==> src/rtl/mips_multicycle_core.sv <==
// rtl/mips_multicycle_core.sv - multicycle MIPS-subset core driving external synchronous RAMs
//
// Purpose:
//   Fetch/decode/execute/mem/writeback FSM for a MIPS subset:
//   ADD (funct 0x20 and legacy 0x10), SUB, AND, OR, SLT, ADDI, LW, SW, BEQ, J and HALT.
//   The instruction and data memories are external. Both have one cycle of read latency.
//
// Ports:
//   CLOCK_50    in   core clock; all state changes on the rising edge
//   KEY0        in   synchronous active-low reset
//   imem_addr   out  instruction word address (the PC)
//   imem_rdata  in   instruction word, valid one cycle after imem_addr
//   dmem_addr   out  data word address
//   dmem_wdata  out  store data
//   dmem_we     out  write strobe, high for one cycle per SW
//   dmem_rdata  in   load data, valid one cycle after dmem_addr
//   dbg_sel     in   register index for debug read
//   dbg_data    out  combinational read of registers[dbg_sel]
//   state       out  current FSM state encoding
//   instr_done  out  one-cycle pulse on the FETCH cycle that follows a retired instruction
//   illegal     out  sticky flag: unknown opcode or funct was executed
//   halted      out  high while in the absorbing HALT state
//
// Configuration:
//   MIPS_R0_ZERO_EN  When defined, r0 reads as 0 and writes to r0 are discarded.
//                    When undefined, r0 is general purpose and resets to RESET_R0.
module mips_multicycle_core #(
  parameter int          DATA_W   = 32,
  parameter int          PC_W     = 10,
  parameter int unsigned RESET_PC = 0,
  parameter int unsigned RESET_R0 = 1
) (
  input  logic              CLOCK_50,
  input  logic              KEY0,
  output logic [PC_W-1:0]   imem_addr,
  input  logic [31:0]       imem_rdata,
  output logic [PC_W-1:0]   dmem_addr,
  output logic [DATA_W-1:0] dmem_wdata,
  output logic              dmem_we,
  input  logic [DATA_W-1:0] dmem_rdata,
  input  logic [4:0]        dbg_sel,
  output logic [DATA_W-1:0] dbg_data,
  output logic [2:0]        state,
  output logic              instr_done,
  output logic              illegal,
  output logic              halted
);

  typedef enum logic [2:0] {
    S_FETCH   = 3'd0,
    S_FETCH_W = 3'd1,
    S_DECODE  = 3'd2,
    S_EXEC    = 3'd3,
    S_MEM     = 3'd4,
    S_MEM_W   = 3'd5,
    S_WB      = 3'd6,
    S_HALT    = 3'd7
  } state_e;

  localparam logic [5:0] OP_RTYPE   = 6'h00;
  localparam logic [5:0] OP_ADDI    = 6'h08;
  localparam logic [5:0] OP_LW      = 6'h23;
  localparam logic [5:0] OP_SW      = 6'h2B;
  localparam logic [5:0] OP_BEQ     = 6'h04;
  localparam logic [5:0] OP_J       = 6'h02;
  localparam logic [5:0] OP_HALT    = 6'h3F;
  localparam logic [5:0] FN_ADD     = 6'h20;
  localparam logic [5:0] FN_ADD_OLD = 6'h10;
  localparam logic [5:0] FN_SUB     = 6'h22;
  localparam logic [5:0] FN_AND     = 6'h24;
  localparam logic [5:0] FN_OR      = 6'h25;
  localparam logic [5:0] FN_SLT     = 6'h2A;

  state_e            state_q, state_d;
  logic [PC_W-1:0]   pc_q, pc_d;
  logic [31:0]       ir_q, ir_d;
  logic [DATA_W-1:0] a_q, a_d, b_q, b_d, imm_q, imm_d;
  logic [DATA_W-1:0] alu_q, alu_d, mdr_q, mdr_d;
  logic [PC_W-1:0]   daddr_q, daddr_d;
  logic [DATA_W-1:0] dwdata_q, dwdata_d;
  logic              illegal_q, illegal_d;
  logic              done_q, done_d;

  logic [DATA_W-1:0] regs_q [32];
  logic              rf_we, rf_we_eff;
  logic [4:0]        rf_waddr;
  logic [DATA_W-1:0] rf_wdata;
  logic [DATA_W-1:0] rs_val, rt_val, slt_res;

  logic [5:0] op, funct;
  logic [4:0] rs, rt, rd;

  assign op    = ir_q[31:26];
  assign rs    = ir_q[25:21];
  assign rt    = ir_q[20:16];
  assign rd    = ir_q[15:11];
  assign funct = ir_q[5:0];

`ifdef MIPS_R0_ZERO_EN
  // r0 storage keeps its reset value but is never observed or written.
  assign rs_val    = (rs == 5'd0) ? '0 : regs_q[rs];
  assign rt_val    = (rt == 5'd0) ? '0 : regs_q[rt];
  assign dbg_data  = (dbg_sel == 5'd0) ? '0 : regs_q[dbg_sel];
  assign rf_we_eff = rf_we && (rf_waddr != 5'd0);
`else
  assign rs_val    = regs_q[rs];
  assign rt_val    = regs_q[rt];
  assign dbg_data  = regs_q[dbg_sel];
  assign rf_we_eff = rf_we;
`endif

  assign slt_res = {{(DATA_W-1){1'b0}}, ($signed(a_q) < $signed(b_q))};

  assign imem_addr  = pc_q;
  assign dmem_addr  = daddr_q;
  assign dmem_wdata = dwdata_q;
  assign dmem_we    = (state_q == S_MEM) && (op == OP_SW);
  assign state      = state_q;
  assign instr_done = done_q;
  assign illegal    = illegal_q;
  assign halted     = (state_q == S_HALT);

  always_comb begin
    state_d   = state_q;
    pc_d      = pc_q;
    ir_d      = ir_q;
    a_d       = a_q;
    b_d       = b_q;
    imm_d     = imm_q;
    alu_d     = alu_q;
    mdr_d     = mdr_q;
    daddr_d   = daddr_q;
    dwdata_d  = dwdata_q;
    illegal_d = illegal_q;
    done_d    = 1'b0;
    rf_we     = 1'b0;
    rf_waddr  = rd;
    rf_wdata  = alu_q;

    case (state_q)
      S_FETCH: state_d = S_FETCH_W;

      S_FETCH_W: begin
        ir_d    = imem_rdata;
        pc_d    = pc_q + PC_W'(1);
        state_d = S_DECODE;
      end

      S_DECODE: begin
        a_d     = rs_val;
        b_d     = rt_val;
        imm_d   = DATA_W'($signed(ir_q[15:0]));
        state_d = (op == OP_HALT) ? S_HALT : S_EXEC;
      end

      S_EXEC: begin
        case (op)
          OP_RTYPE: begin
            state_d = S_WB;
            case (funct)
              FN_ADD, FN_ADD_OLD: alu_d = a_q + b_q;
              FN_SUB:             alu_d = a_q - b_q;
              FN_AND:             alu_d = a_q & b_q;
              FN_OR:              alu_d = a_q | b_q;
              FN_SLT:             alu_d = slt_res;
              default: begin
                illegal_d = 1'b1;
                state_d   = S_FETCH;
                done_d    = 1'b1;
              end
            endcase
          end
          OP_ADDI: begin
            alu_d   = a_q + imm_q;
            state_d = S_WB;
          end
          OP_LW, OP_SW: begin
            // Only the low PC_W bits of the effective address reach the RAM.
            daddr_d  = a_q[PC_W-1:0] + imm_q[PC_W-1:0];
            dwdata_d = b_q;
            state_d  = S_MEM;
          end
          OP_BEQ: begin
            // PC already points past the branch, so the offset is relative to PC+1.
            if (a_q == b_q) pc_d = pc_q + imm_q[PC_W-1:0];
            state_d = S_FETCH;
            done_d  = 1'b1;
          end
          OP_J: begin
            pc_d    = ir_q[PC_W-1:0];
            state_d = S_FETCH;
            done_d  = 1'b1;
          end
          default: begin
            illegal_d = 1'b1;
            state_d   = S_FETCH;
            done_d    = 1'b1;
          end
        endcase
      end

      S_MEM: begin
        if (op == OP_SW) begin
          state_d = S_FETCH;
          done_d  = 1'b1;
        end else begin
          state_d = S_MEM_W;
        end
      end

      S_MEM_W: begin
        mdr_d   = dmem_rdata;
        state_d = S_WB;
      end

      S_WB: begin
        rf_we = 1'b1;
        if (op == OP_RTYPE) begin
          rf_waddr = rd;
          rf_wdata = alu_q;
        end else if (op == OP_LW) begin
          rf_waddr = rt;
          rf_wdata = mdr_q;
        end else begin
          rf_waddr = rt;
          rf_wdata = alu_q;
        end
        state_d = S_FETCH;
        done_d  = 1'b1;
      end

      S_HALT: state_d = S_HALT;

      default: state_d = S_FETCH;
    endcase
  end

  always_ff @(posedge CLOCK_50) begin
    if (!KEY0) begin
      state_q   <= S_FETCH;
      pc_q      <= PC_W'(RESET_PC);
      ir_q      <= '0;
      a_q       <= '0;
      b_q       <= '0;
      imm_q     <= '0;
      alu_q     <= '0;
      mdr_q     <= '0;
      daddr_q   <= '0;
      dwdata_q  <= '0;
      illegal_q <= 1'b0;
      done_q    <= 1'b0;
    end else begin
      state_q   <= state_d;
      pc_q      <= pc_d;
      ir_q      <= ir_d;
      a_q       <= a_d;
      b_q       <= b_d;
      imm_q     <= imm_d;
      alu_q     <= alu_d;
      mdr_q     <= mdr_d;
      daddr_q   <= daddr_d;
      dwdata_q  <= dwdata_d;
      illegal_q <= illegal_d;
      done_q    <= done_d;
    end
  end

  always_ff @(posedge CLOCK_50) begin
    if (!KEY0) begin
      for (int i = 0; i < 32; i++) begin
        regs_q[i] <= (i == 0) ? DATA_W'(RESET_R0) : '0;
      end
    end else if (rf_we_eff) begin
      regs_q[rf_waddr] <= rf_wdata;
    end
  end

endmodule

==> config.mk <==
export PLATFORM = ihp-sg13g2
export DESIGN_NAME = mips_multicycle_core
export DESIGN_NICKNAME = d
export VERILOG_FILES = /design/src/rtl/mips_multicycle_core.sv
export SDC_FILE = /design/constraint.sdc
export NUM_CORES = 2
export LEC_CHECK = 0
export BUFFER_PORTS_ARGS = -buffer_cell sg13g2_buf_2
export CAP_MARGIN = 10
export CORE_ASPECT_RATIO = 1.4
export CORE_UTILIZATION = 60
export CTS_BUF_LIST = sg13g2_buf_8
export DETAILED_ROUTE_END_ITERATION = 7
export PLACE_DENSITY = 0.79
export SYNTH_ARGS = -nofsm -noshare
export SYNTH_HDL_FRONTEND = slang
export SYNTH_SLANG_ARGS = --single-unit
==> constraint.sdc <==
create_clock -name CLOCK_50 -period 4.6 [get_ports CLOCK_50]
set_input_delay 0.92 -clock CLOCK_50 [delete_from_list [all_inputs] [get_ports CLOCK_50]]
set_output_delay 0.92 -clock CLOCK_50 [all_outputs]
set_load 0.05 [all_outputs]
==> ihp-sg13g2_excerpts/config.mk <==
# From ihp-sg13g2/config.mk (excerpt)
# The design's config.mk overrides what is set with ?=.
export DONT_USE_CELLS += \
sg13g2_lgcp_1 \
sg13g2_sighold \
sg13g2_slgcp_1 \
sg13g2_dfrbp_2
export IO_PLACER_V ?= Metal2
export IO_PLACER_H ?= Metal3
export MIN_ROUTING_LAYER    ?= Metal2
export MAX_ROUTING_LAYER    ?= Metal5
==> ihp-sg13g2_excerpts/tech.lef <==
# From ihp-sg13g2/lef/sg13g2_tech.lef (excerpt)
LAYER Metal2
  TYPE ROUTING ;
  DIRECTION VERTICAL ;
  PITCH 0.48 ;
  WIDTH 0.20 ;
END Metal2
LAYER Metal3
  TYPE ROUTING ;
  DIRECTION HORIZONTAL ;
  PITCH 0.42 ;
  WIDTH 0.20 ;
END Metal3
LAYER Metal4
  TYPE ROUTING ;
  DIRECTION VERTICAL ;
  PITCH 0.48 ;
  WIDTH 0.20 ;
END Metal4
LAYER Metal5
  TYPE ROUTING ;
  DIRECTION HORIZONTAL ;
  PITCH 0.42 ;
  WIDTH 0.20 ;
END Metal5
# From ihp-sg13g2/lef/sg13g2_stdcell.lef (excerpt)
SITE CoreSite
  CLASS CORE ;
  SIZE 0.48 BY 3.78 ;
END CoreSite
==> ihp-sg13g2_excerpts/setRC.tcl <==
# From ihp-sg13g2/setRC.tcl (excerpt)
# Resistance in kohm and capacitance in pF, per um of wire. Final timing uses extracted values instead.
set_layer_rc -layer Metal2 -resistance 2.53519E-03 -capacitance 1.69121E-04
set_layer_rc -layer Metal3 -resistance 1.54329E-03 -capacitance 1.82832E-04
set_layer_rc -layer Metal4 -resistance 6.31424E-04 -capacitance 1.66454E-04
set_layer_rc -layer Metal5 -resistance 6.84051E-04 -capacitance 8.57431E-05
set_wire_rc -signal -resistance 2.07259E-03 -capacitance 1.73072E-04
set_wire_rc -clock -resistance 2.48603E-03 -capacitance 1.44812E-04
==> ihp-sg13g2_excerpts/cells.lib <==
/* Parts of the Liberty data used for synthesis and timing (excerpt, values as in the source). It
   holds, for a selection of cell families, the type with the most instances after synthesis. It
   also covers part of the worst setup path after synthesis. Delay tables are given for some arcs of
   that path. Of an arc's conditions, only those that set its delay on the path are kept. Everything
   else is left out. */
/* ihp-sg13g2/lib/sg13g2_stdcell_typ_1p20V_25C.lib */
library (sg13g2_stdcell_typ_1p20V_25C) {
  delay_model : table_lookup;
  capacitive_load_unit (1,pf);
  leakage_power_unit : "1pW";
  time_unit : "1ns";
  voltage_unit : "1V";
  input_threshold_pct_fall : 50;
  input_threshold_pct_rise : 50;
  nom_temperature : 25;
  nom_voltage : 1.2;
  output_threshold_pct_fall : 50;
  output_threshold_pct_rise : 50;
  slew_lower_threshold_pct_fall : 20;
  slew_lower_threshold_pct_rise : 20;
  slew_upper_threshold_pct_fall : 80;
  slew_upper_threshold_pct_rise : 80;
  operating_conditions (sg13g2_stdcell_typ_1p20V_25C) {
    process : 1;
    temperature : 25;
    voltage : 1.2;
  }
  lu_table_template (TIMING_DELAY_7x7ds1) {
    variable_1 : input_net_transition;
    variable_2 : total_output_net_capacitance;
  }
  cell (sg13g2_buf_1) {
    area : 7.2576;
    cell_leakage_power : 110.317;
    pin (X) {
      direction : "output";
      function : "A";
      max_capacitance : 0.3;
      timing () {
        related_pin : "A";
        timing_sense : positive_unate;
        timing_type : combinational;
        cell_rise (TIMING_DELAY_7x7ds1) {
          index_1 ("0.0186, 0.0966, 0.174, 0.3294, 0.6408, 1.263, 2.5074");
          index_2 ("0.001, 0.0234, 0.039, 0.0648, 0.108, 0.18, 0.3");
          values ( \
            "0.0497009, 0.115315, 0.158891, 0.230819, 0.350969, 0.551218, 0.884669", \
            "0.0829743, 0.149228, 0.192875, 0.26469, 0.385024, 0.585176, 0.91895", \
            "0.103788, 0.170779, 0.214343, 0.286279, 0.406452, 0.606907, 0.940268", \
            "0.132908, 0.202704, 0.246186, 0.317797, 0.437829, 0.63809, 0.971759", \
            "0.172056, 0.249008, 0.292117, 0.363637, 0.483223, 0.683356, 1.01661", \
            "0.224761, 0.315172, 0.358203, 0.429152, 0.5489, 0.747993, 1.08054", \
            "0.295565, 0.406667, 0.45348, 0.525325, 0.64542, 0.845755, 1.1786" \
          );
        }
      }
    }
    pin (A) {
      direction : "input";
      capacitance : 0.00226339;
      rise_capacitance : 0.00229273;
      fall_capacitance : 0.00223405;
    }
  }
  cell (sg13g2_dfrbpq_1) {
    area : 48.9888;
    cell_leakage_power : 510.516;
    pin (Q) {
      direction : "output";
      function : "IQ";
      max_capacitance : 0.3;
    }
    pin (CLK) {
      direction : "input";
      capacitance : 0.00276968;
      rise_capacitance : 0.00296935;
      fall_capacitance : 0.00253673;
    }
    pin (D) {
      direction : "input";
      capacitance : 0.00141962;
      rise_capacitance : 0.00140953;
      fall_capacitance : 0.00142972;
    }
    pin (RESET_B) {
      direction : "input";
      capacitance : 0.00508666;
      rise_capacitance : 0.00509659;
      fall_capacitance : 0.00507838;
    }
    ff (IQ,IQN) {
      clear : "RESET_B'";
      clocked_on : "CLK";
      next_state : "D";
    }
  }
  cell (sg13g2_mux4_1) {
    area : 38.1024;
    pin (X) {
      direction : "output";
      function : "(A0*(!S0*!S1))+(A1*(S0*!S1))+(A2*(!S0*S1))+(A3*(S0*S1))";
      max_capacitance : 0.3;
      timing () {
        related_pin : "A3";
        timing_sense : positive_unate;
        timing_type : combinational;
        cell_fall (TIMING_DELAY_7x7ds1) {
          index_1 ("0.0186, 0.0966, 0.174, 0.3294, 0.6408, 1.263, 2.5074");
          index_2 ("0.001, 0.0234, 0.039, 0.0648, 0.108, 0.18, 0.3");
          values ( \
            "0.171646, 0.252591, 0.292632, 0.35304, 0.450289, 0.609899, 0.875172", \
            "0.202228, 0.283032, 0.323331, 0.383775, 0.480932, 0.640871, 0.905893", \
            "0.227146, 0.308496, 0.348614, 0.409296, 0.506531, 0.666243, 0.931639", \
            "0.267934, 0.351823, 0.392339, 0.453465, 0.551104, 0.710953, 0.976282", \
            "0.329568, 0.418673, 0.460433, 0.522594, 0.620875, 0.781179, 1.04643", \
            "0.412592, 0.512076, 0.556659, 0.621203, 0.719968, 0.880527, 1.14614", \
            "0.519973, 0.63789, 0.687234, 0.755539, 0.857572, 1.0203, 1.2863" \
          );
        }
      }
      timing () {
        related_pin : "S0";
        timing_sense : negative_unate;
        timing_type : combinational;
        when : "(A2 * !A3 * S1)";
        cell_fall (TIMING_DELAY_7x7ds1) {
          index_1 ("0.0186, 0.0966, 0.174, 0.3294, 0.6408, 1.263, 2.5074");
          index_2 ("0.001, 0.0234, 0.039, 0.0648, 0.108, 0.18, 0.3");
          values ( \
            "0.194835, 0.275779, 0.316005, 0.376246, 0.473544, 0.633285, 0.898353", \
            "0.234428, 0.315231, 0.355565, 0.416041, 0.513167, 0.672991, 0.938279", \
            "0.259685, 0.3404, 0.380296, 0.440952, 0.538142, 0.697789, 0.963171", \
            "0.296848, 0.377372, 0.417106, 0.477745, 0.574825, 0.734406, 0.999884", \
            "0.352369, 0.433161, 0.472763, 0.533236, 0.630368, 0.789764, 1.05485", \
            "0.432988, 0.514317, 0.554269, 0.61458, 0.711835, 0.871289, 1.13639", \
            "0.545097, 0.628162, 0.66899, 0.729649, 0.827378, 0.987331, 1.25271" \
          );
        }
      }
    }
    pin (A0) {
      direction : "input";
      capacitance : 0.0027824;
      rise_capacitance : 0.00282588;
      fall_capacitance : 0.00273892;
    }
    pin (A1) {
      direction : "input";
      capacitance : 0.00275974;
      rise_capacitance : 0.00280055;
      fall_capacitance : 0.00271894;
    }
    pin (A2) {
      direction : "input";
      capacitance : 0.00278105;
      rise_capacitance : 0.0028228;
      fall_capacitance : 0.0027393;
    }
    pin (A3) {
      direction : "input";
      capacitance : 0.00284281;
      rise_capacitance : 0.00288339;
      fall_capacitance : 0.00280222;
    }
    pin (S0) {
      direction : "input";
      capacitance : 0.00824878;
      rise_capacitance : 0.00983066;
      fall_capacitance : 0.0066669;
    }
    pin (S1) {
      direction : "input";
      capacitance : 0.00501805;
      rise_capacitance : 0.0050733;
      fall_capacitance : 0.0049628;
    }
  }
  cell (sg13g2_o21ai_1) {
    area : 9.072;
    cell_leakage_power : 126.64;
    pin (Y) {
      direction : "output";
      function : "!((A1+A2)*B1)";
      max_capacitance : 0.3;
    }
    pin (A1) {
      direction : "input";
      capacitance : 0.00337155;
      rise_capacitance : 0.00346418;
      fall_capacitance : 0.00327892;
    }
    pin (A2) {
      direction : "input";
      capacitance : 0.0033406;
      rise_capacitance : 0.00352754;
      fall_capacitance : 0.00315366;
    }
    pin (B1) {
      direction : "input";
      capacitance : 0.00320963;
      rise_capacitance : 0.00329962;
      fall_capacitance : 0.00311964;
    }
  }
}
==> Cells and area after synthesis, for the excerpt's cell types <==
{ "synth_cell_usage": {"columns": ["cell", "count", "area_um2"], "rows": [
  ["buf_1", 1693, 12287.1],
  ["o21ai_1", 1271, 11530.5],
  ["dfrbpq_1", 1257, 61578.9],
  ["mux4_1", 949, 36159.2],
  ["other types (39)", 3431, 33724.5],
  ["total", 8601, 155280.2]
]} }

==> Cell delays on the worst setup path before layout <==
Ideal clock, no wire load.
{ "synth_launch": {"path_type": "in2out", "port_arrival_ns": 0.9200} }
{ "synth_arcs": {"columns": ["cell", "arc", "edge_in_out", "input_transition_ns", "output_load_pF", "arc_delay_ns"], "rows": [
  ["buf_1", "A to X", "rise to rise", 0.0000, 0.0115, 0.0724],
  ["buf_1", "A to X", "rise to rise", 0.0558, 0.0160, 0.1099],
  ["buf_1", "A to X", "rise to rise", 0.0751, 0.0983, 0.3487],
  ["mux4_1", "S0 to X", "rise to fall", 0.4060, 0.0028, 0.3170],
  ["mux4_1", "A3 to X", "fall to fall", 0.0460, 0.0028, 0.1890],
  ["mux2_1", "A1 to X", "fall to fall", 0.0461, 0.0500, 0.2458]
]} }
{ "synth_capture": {"arrival_ns": 2.2027, "required_ns": 3.6800, "path_slack_ns": 1.4773} }

==> results.md <==
* Hold buffer count at cts at 0
* Std-Cell Rows at 158
* Antenna violations before repair at 2
* Count of endpoints failing hold in the final timing report at 0
* MaxCap Viol Count at 0
* Top FF cell, synth: sg13g2_dfrbpq_1
* Worst-Margin Slew at 0.901 ns
* Port Buffers at 161
* Largest fanout of any net on the critical path at 8
* Count of state elements after synthesis at 1257
* Unrepaired setup endpoints after global routing: false
* Die Y at 637 um
* Post-synthesis instance area at 155000 um^2
* GRT Overall Usage at 16.0%
* Horiz. Die Dim at 465 um
* Clock period minus final worst setup slack at 3.70 ns
* Wire length on Metal2 at 179 mm
* # H-tree levels at 5
* Area growth, synth to finish at 4.18%
* Residual antenna-violating net count after detailed routing at 0
* Final weighted congestion of routability-driven global placement at 0.566
* Final worst-path setup slack at 0.904 ns
* Data arrival time of the critical path at 2.78 ns
* Layout Cell Area excl Fill at 162000 um^2
* Clock insertion delay at the later pin of the skew report at 0.51 ns
* Total I/O pin count at 162
* Total setup buffers inserted after CTS at 0
* Max Used Layer: Metal5
* Maximum clock frequency at 0.271 GHz
* Setup slack of the most critical reg-to-reg path at 1.22 ns
* CP cell instances: buf_2 -> buf_2 -> buf_1 -> buf_1 -> mux4_1 -> mux4_1 -> mux2_1 -> buf_2
* First-pass iteration count of the detailed router at 6
* Final worst-path cycle share at 80.4%
* Required time at the endpoint of the critical path at 3.68 ns
* Total core area at 257000 um^2
* Slowest stage delay, CP at 0.31 ns
* Hold/Removal Path Class: reg -> reg
* Cell with the most instances on the worst path: sg13g2_buf_2
* Startpoint type of the worst setup path: primary input
* Initial DRC count at 7278
* Worst slack, placed at 0.918 ns
* Dpl cell area at 157000 um^2
* Slew HR at 64.1%
* Maximum number of pins on one net before global-route repair at 17
* Fraction of layout instances using a drive strength above 1 at 5.17%
* Category of the critical setup timing path: in -> out
* Vias per std cell at 7.62
* Layout Skew at 0.0166 ns
* Count of different cell masters after synthesis at 43
* Sequential element share of the synthesized area at 39.7%
* Total CTS buffers at 207
* Largest buffer count on any clock path at 4
* Synthesized area divided by synthesized cell count at 18.1 um^2
* Gate count of the mapped netlist at 8601
* Area share of the leading cell type in the synthesized netlist at 39.7%
* Finish-stage setup viols at 0
* Number of nets in the final layout at 9382
* Number of max-fanout violations in the final report at 2
* Failing checks: max-fanout violations
* Wire length of the first global-routing pass at 547 mm
* Number of max-slew violations in the final report at 0
* Overall via count from detail_route at 71000
* CP max-delay cell: sg13g2_buf_1
* Post-detail-place hpwl at 302 mm
* Clock transition at the registers of the reported paths at 0.03 ns
* Resize count post-CTS at 0
* TritonCTS Sinks at 1257
* Total number of tap cells at 0
* Finished Core Util at 63.0%
* Clock tree from TritonCTS: built
* Setup TNS Final at 0 ns
* Crit path capture type: output pin
* Vias in the first global route at 66000
* Root buffer selected by CTS: sg13g2_buf_8
* Power density over the cells at 148 nW/um^2
* Dominant cells by area after synthesis: sg13g2_dfrbpq_1, sg13g2_mux4_1, sg13g2_buf_1
* Run status: finished with violations
* Total of warnings raised by yosys at 1
* Max VDD drop at 4680 uV
* Starting density of the core at 60.5%
* Metal4 routed wirelength at 46.2 mm
* Leakage at 6790 nW
* Total congestion overflow after global routing at 0
* Routed len/inst at 40.8 um
* Cell type contributing the most total cell area after synthesis: sg13g2_dfrbpq_1
* DRC violation count after routing at 0
* Post-detailed-routing wire length at 380 mm
* Length of routed Metal3 wiring at 154 mm
* Die outline area at 296000 um^2
power by group:
group	switching (mW)	internal (mW)	total (mW)
Clock	2.91	3.37	6.29
Sequential	0.0838	14.9	14.9
Combinational	1.31	1.41	2.72
Total	4.30	19.7	24.0
cell usage after synthesis (4+ instances only):
library cell / n
sg13g2_buf_2: 162
sg13g2_nor2b_1: 78
sg13g2_xnor2_1: 93
sg13g2_dfrbpq_1: 1257
sg13g2_mux2_1: 52
sg13g2_and3_1: 7
sg13g2_a21o_1: 25
sg13g2_inv_1: 56
sg13g2_nor3_2: 8
sg13g2_nand2_1: 378
sg13g2_and4_1: 7
sg13g2_a22oi_1: 42
sg13g2_nand3b_1: 10
sg13g2_nand3_1: 1146
sg13g2_and2_1: 52
sg13g2_nand2_2: 4
sg13g2_a221oi_1: 60
sg13g2_nor2_2: 8
sg13g2_or3_1: 9
sg13g2_or2_1: 57
sg13g2_a21oi_1: 313
sg13g2_and3_2: 4
sg13g2_nor3_1: 49
sg13g2_nor4_2: 4
sg13g2_nor4_1: 16
sg13g2_mux4_1: 949
sg13g2_nand2b_1: 201
sg13g2_nand4_1: 12
sg13g2_buf_8: 28
sg13g2_o21ai_1: 1271
sg13g2_buf_4: 242
sg13g2_nor2_1: 239
sg13g2_or4_1: 8
sg13g2_buf_1: 1693
sg13g2_a21oi_2: 12
sg13g2_xor2_1: 36
final cells by class:
| class | count | area, um^2 |
|---|---|---|
| repair buffers | 1372 | 10400 |
| clock inverters | 3 | 18.1 |
| flip-flops and latches | 1257 | 61600 |
| tie cells | 1257 | 9120 |
| fillers | 12100 | 94800 |
| multi-input cells | 5156 | 75300 |
| diodes | 2 | 10.9 |
| clock buffers | 210 | 4950 |
| inverters | 60 | 337 |
registers in the layout, indices dropped and copies added, names as in the netlist, 10 cells and up:
name and count:
mdr_q 32, regs_q 1024, ir_q 32, dmem_addr 10, imem_addr 10, b_q 32
imm_q 16, alu_q 32, dmem_wdata 32, a_q 32
metal layers:
metal	track usage [%]	up-vias
Metal1	-	32500
Metal2	39.3	33700
Metal3	23.0	4724
Metal4	3.27	100
Metal5	0.0976	-
cell families after synthesis:
family,Yosys count,share of synthesized area [%]
other cells,1,0.00467
mux,1001,23.9
flops,1257,39.7
xor+xnor,129,1.21
simple gates,2303,13.0
compound gates,1723,10.4
buf+inv,2187,11.8
worst max-delay path, delay by kind of cell:
kind                   cells  cell delay, ns
buffers and inverters      5            1.14
muxes                      3            0.69
final timing paths:
kind                                 start             end  depth (start not counted)
worst min-delay path               illegal         illegal                          2
worst min register to register     illegal         illegal                          2
worst max register to register    ir_q[31]  regs_q[14][17]                         14
worst max-delay path            dbg_sel[0]    dbg_data[18]                          8
through the flow:
| step | hold slack, ns | instances | power [mW] |
|---|---|---|---|
| after floorplan | 0.260 | 9857 | 17.3 |
| after global placement | 0.277 | 9102 | 17.7 |
| after detailed placement | 0.283 | 9102 | 17.7 |
| after CTS | 0.292 | 9315 | 23.8 |
| after global routing | 0.306 | 9315 | 24.4 |
| final | 0.290 | 9317 | 24.0 |
placed cells by master (no fill, tap or decap), types with 58 or more instances in the layout:
cell / instances
sg13g2_nor2b_1: 78
sg13g2_tiehi: 1257
sg13g2_inv_1: 58
sg13g2_nor2_1: 239
sg13g2_nand2b_1: 201
sg13g2_nand3_1: 1146
sg13g2_buf_1: 1151
sg13g2_o21ai_1: 1271
sg13g2_a21oi_1: 313
sg13g2_buf_8: 212
sg13g2_buf_2: 215
sg13g2_dfrbpq_1: 1257
sg13g2_nand2_1: 378
sg13g2_a221oi_1: 60
sg13g2_xnor2_1: 93
sg13g2_mux4_1: 949
Power figures use the tool's default switching activity.
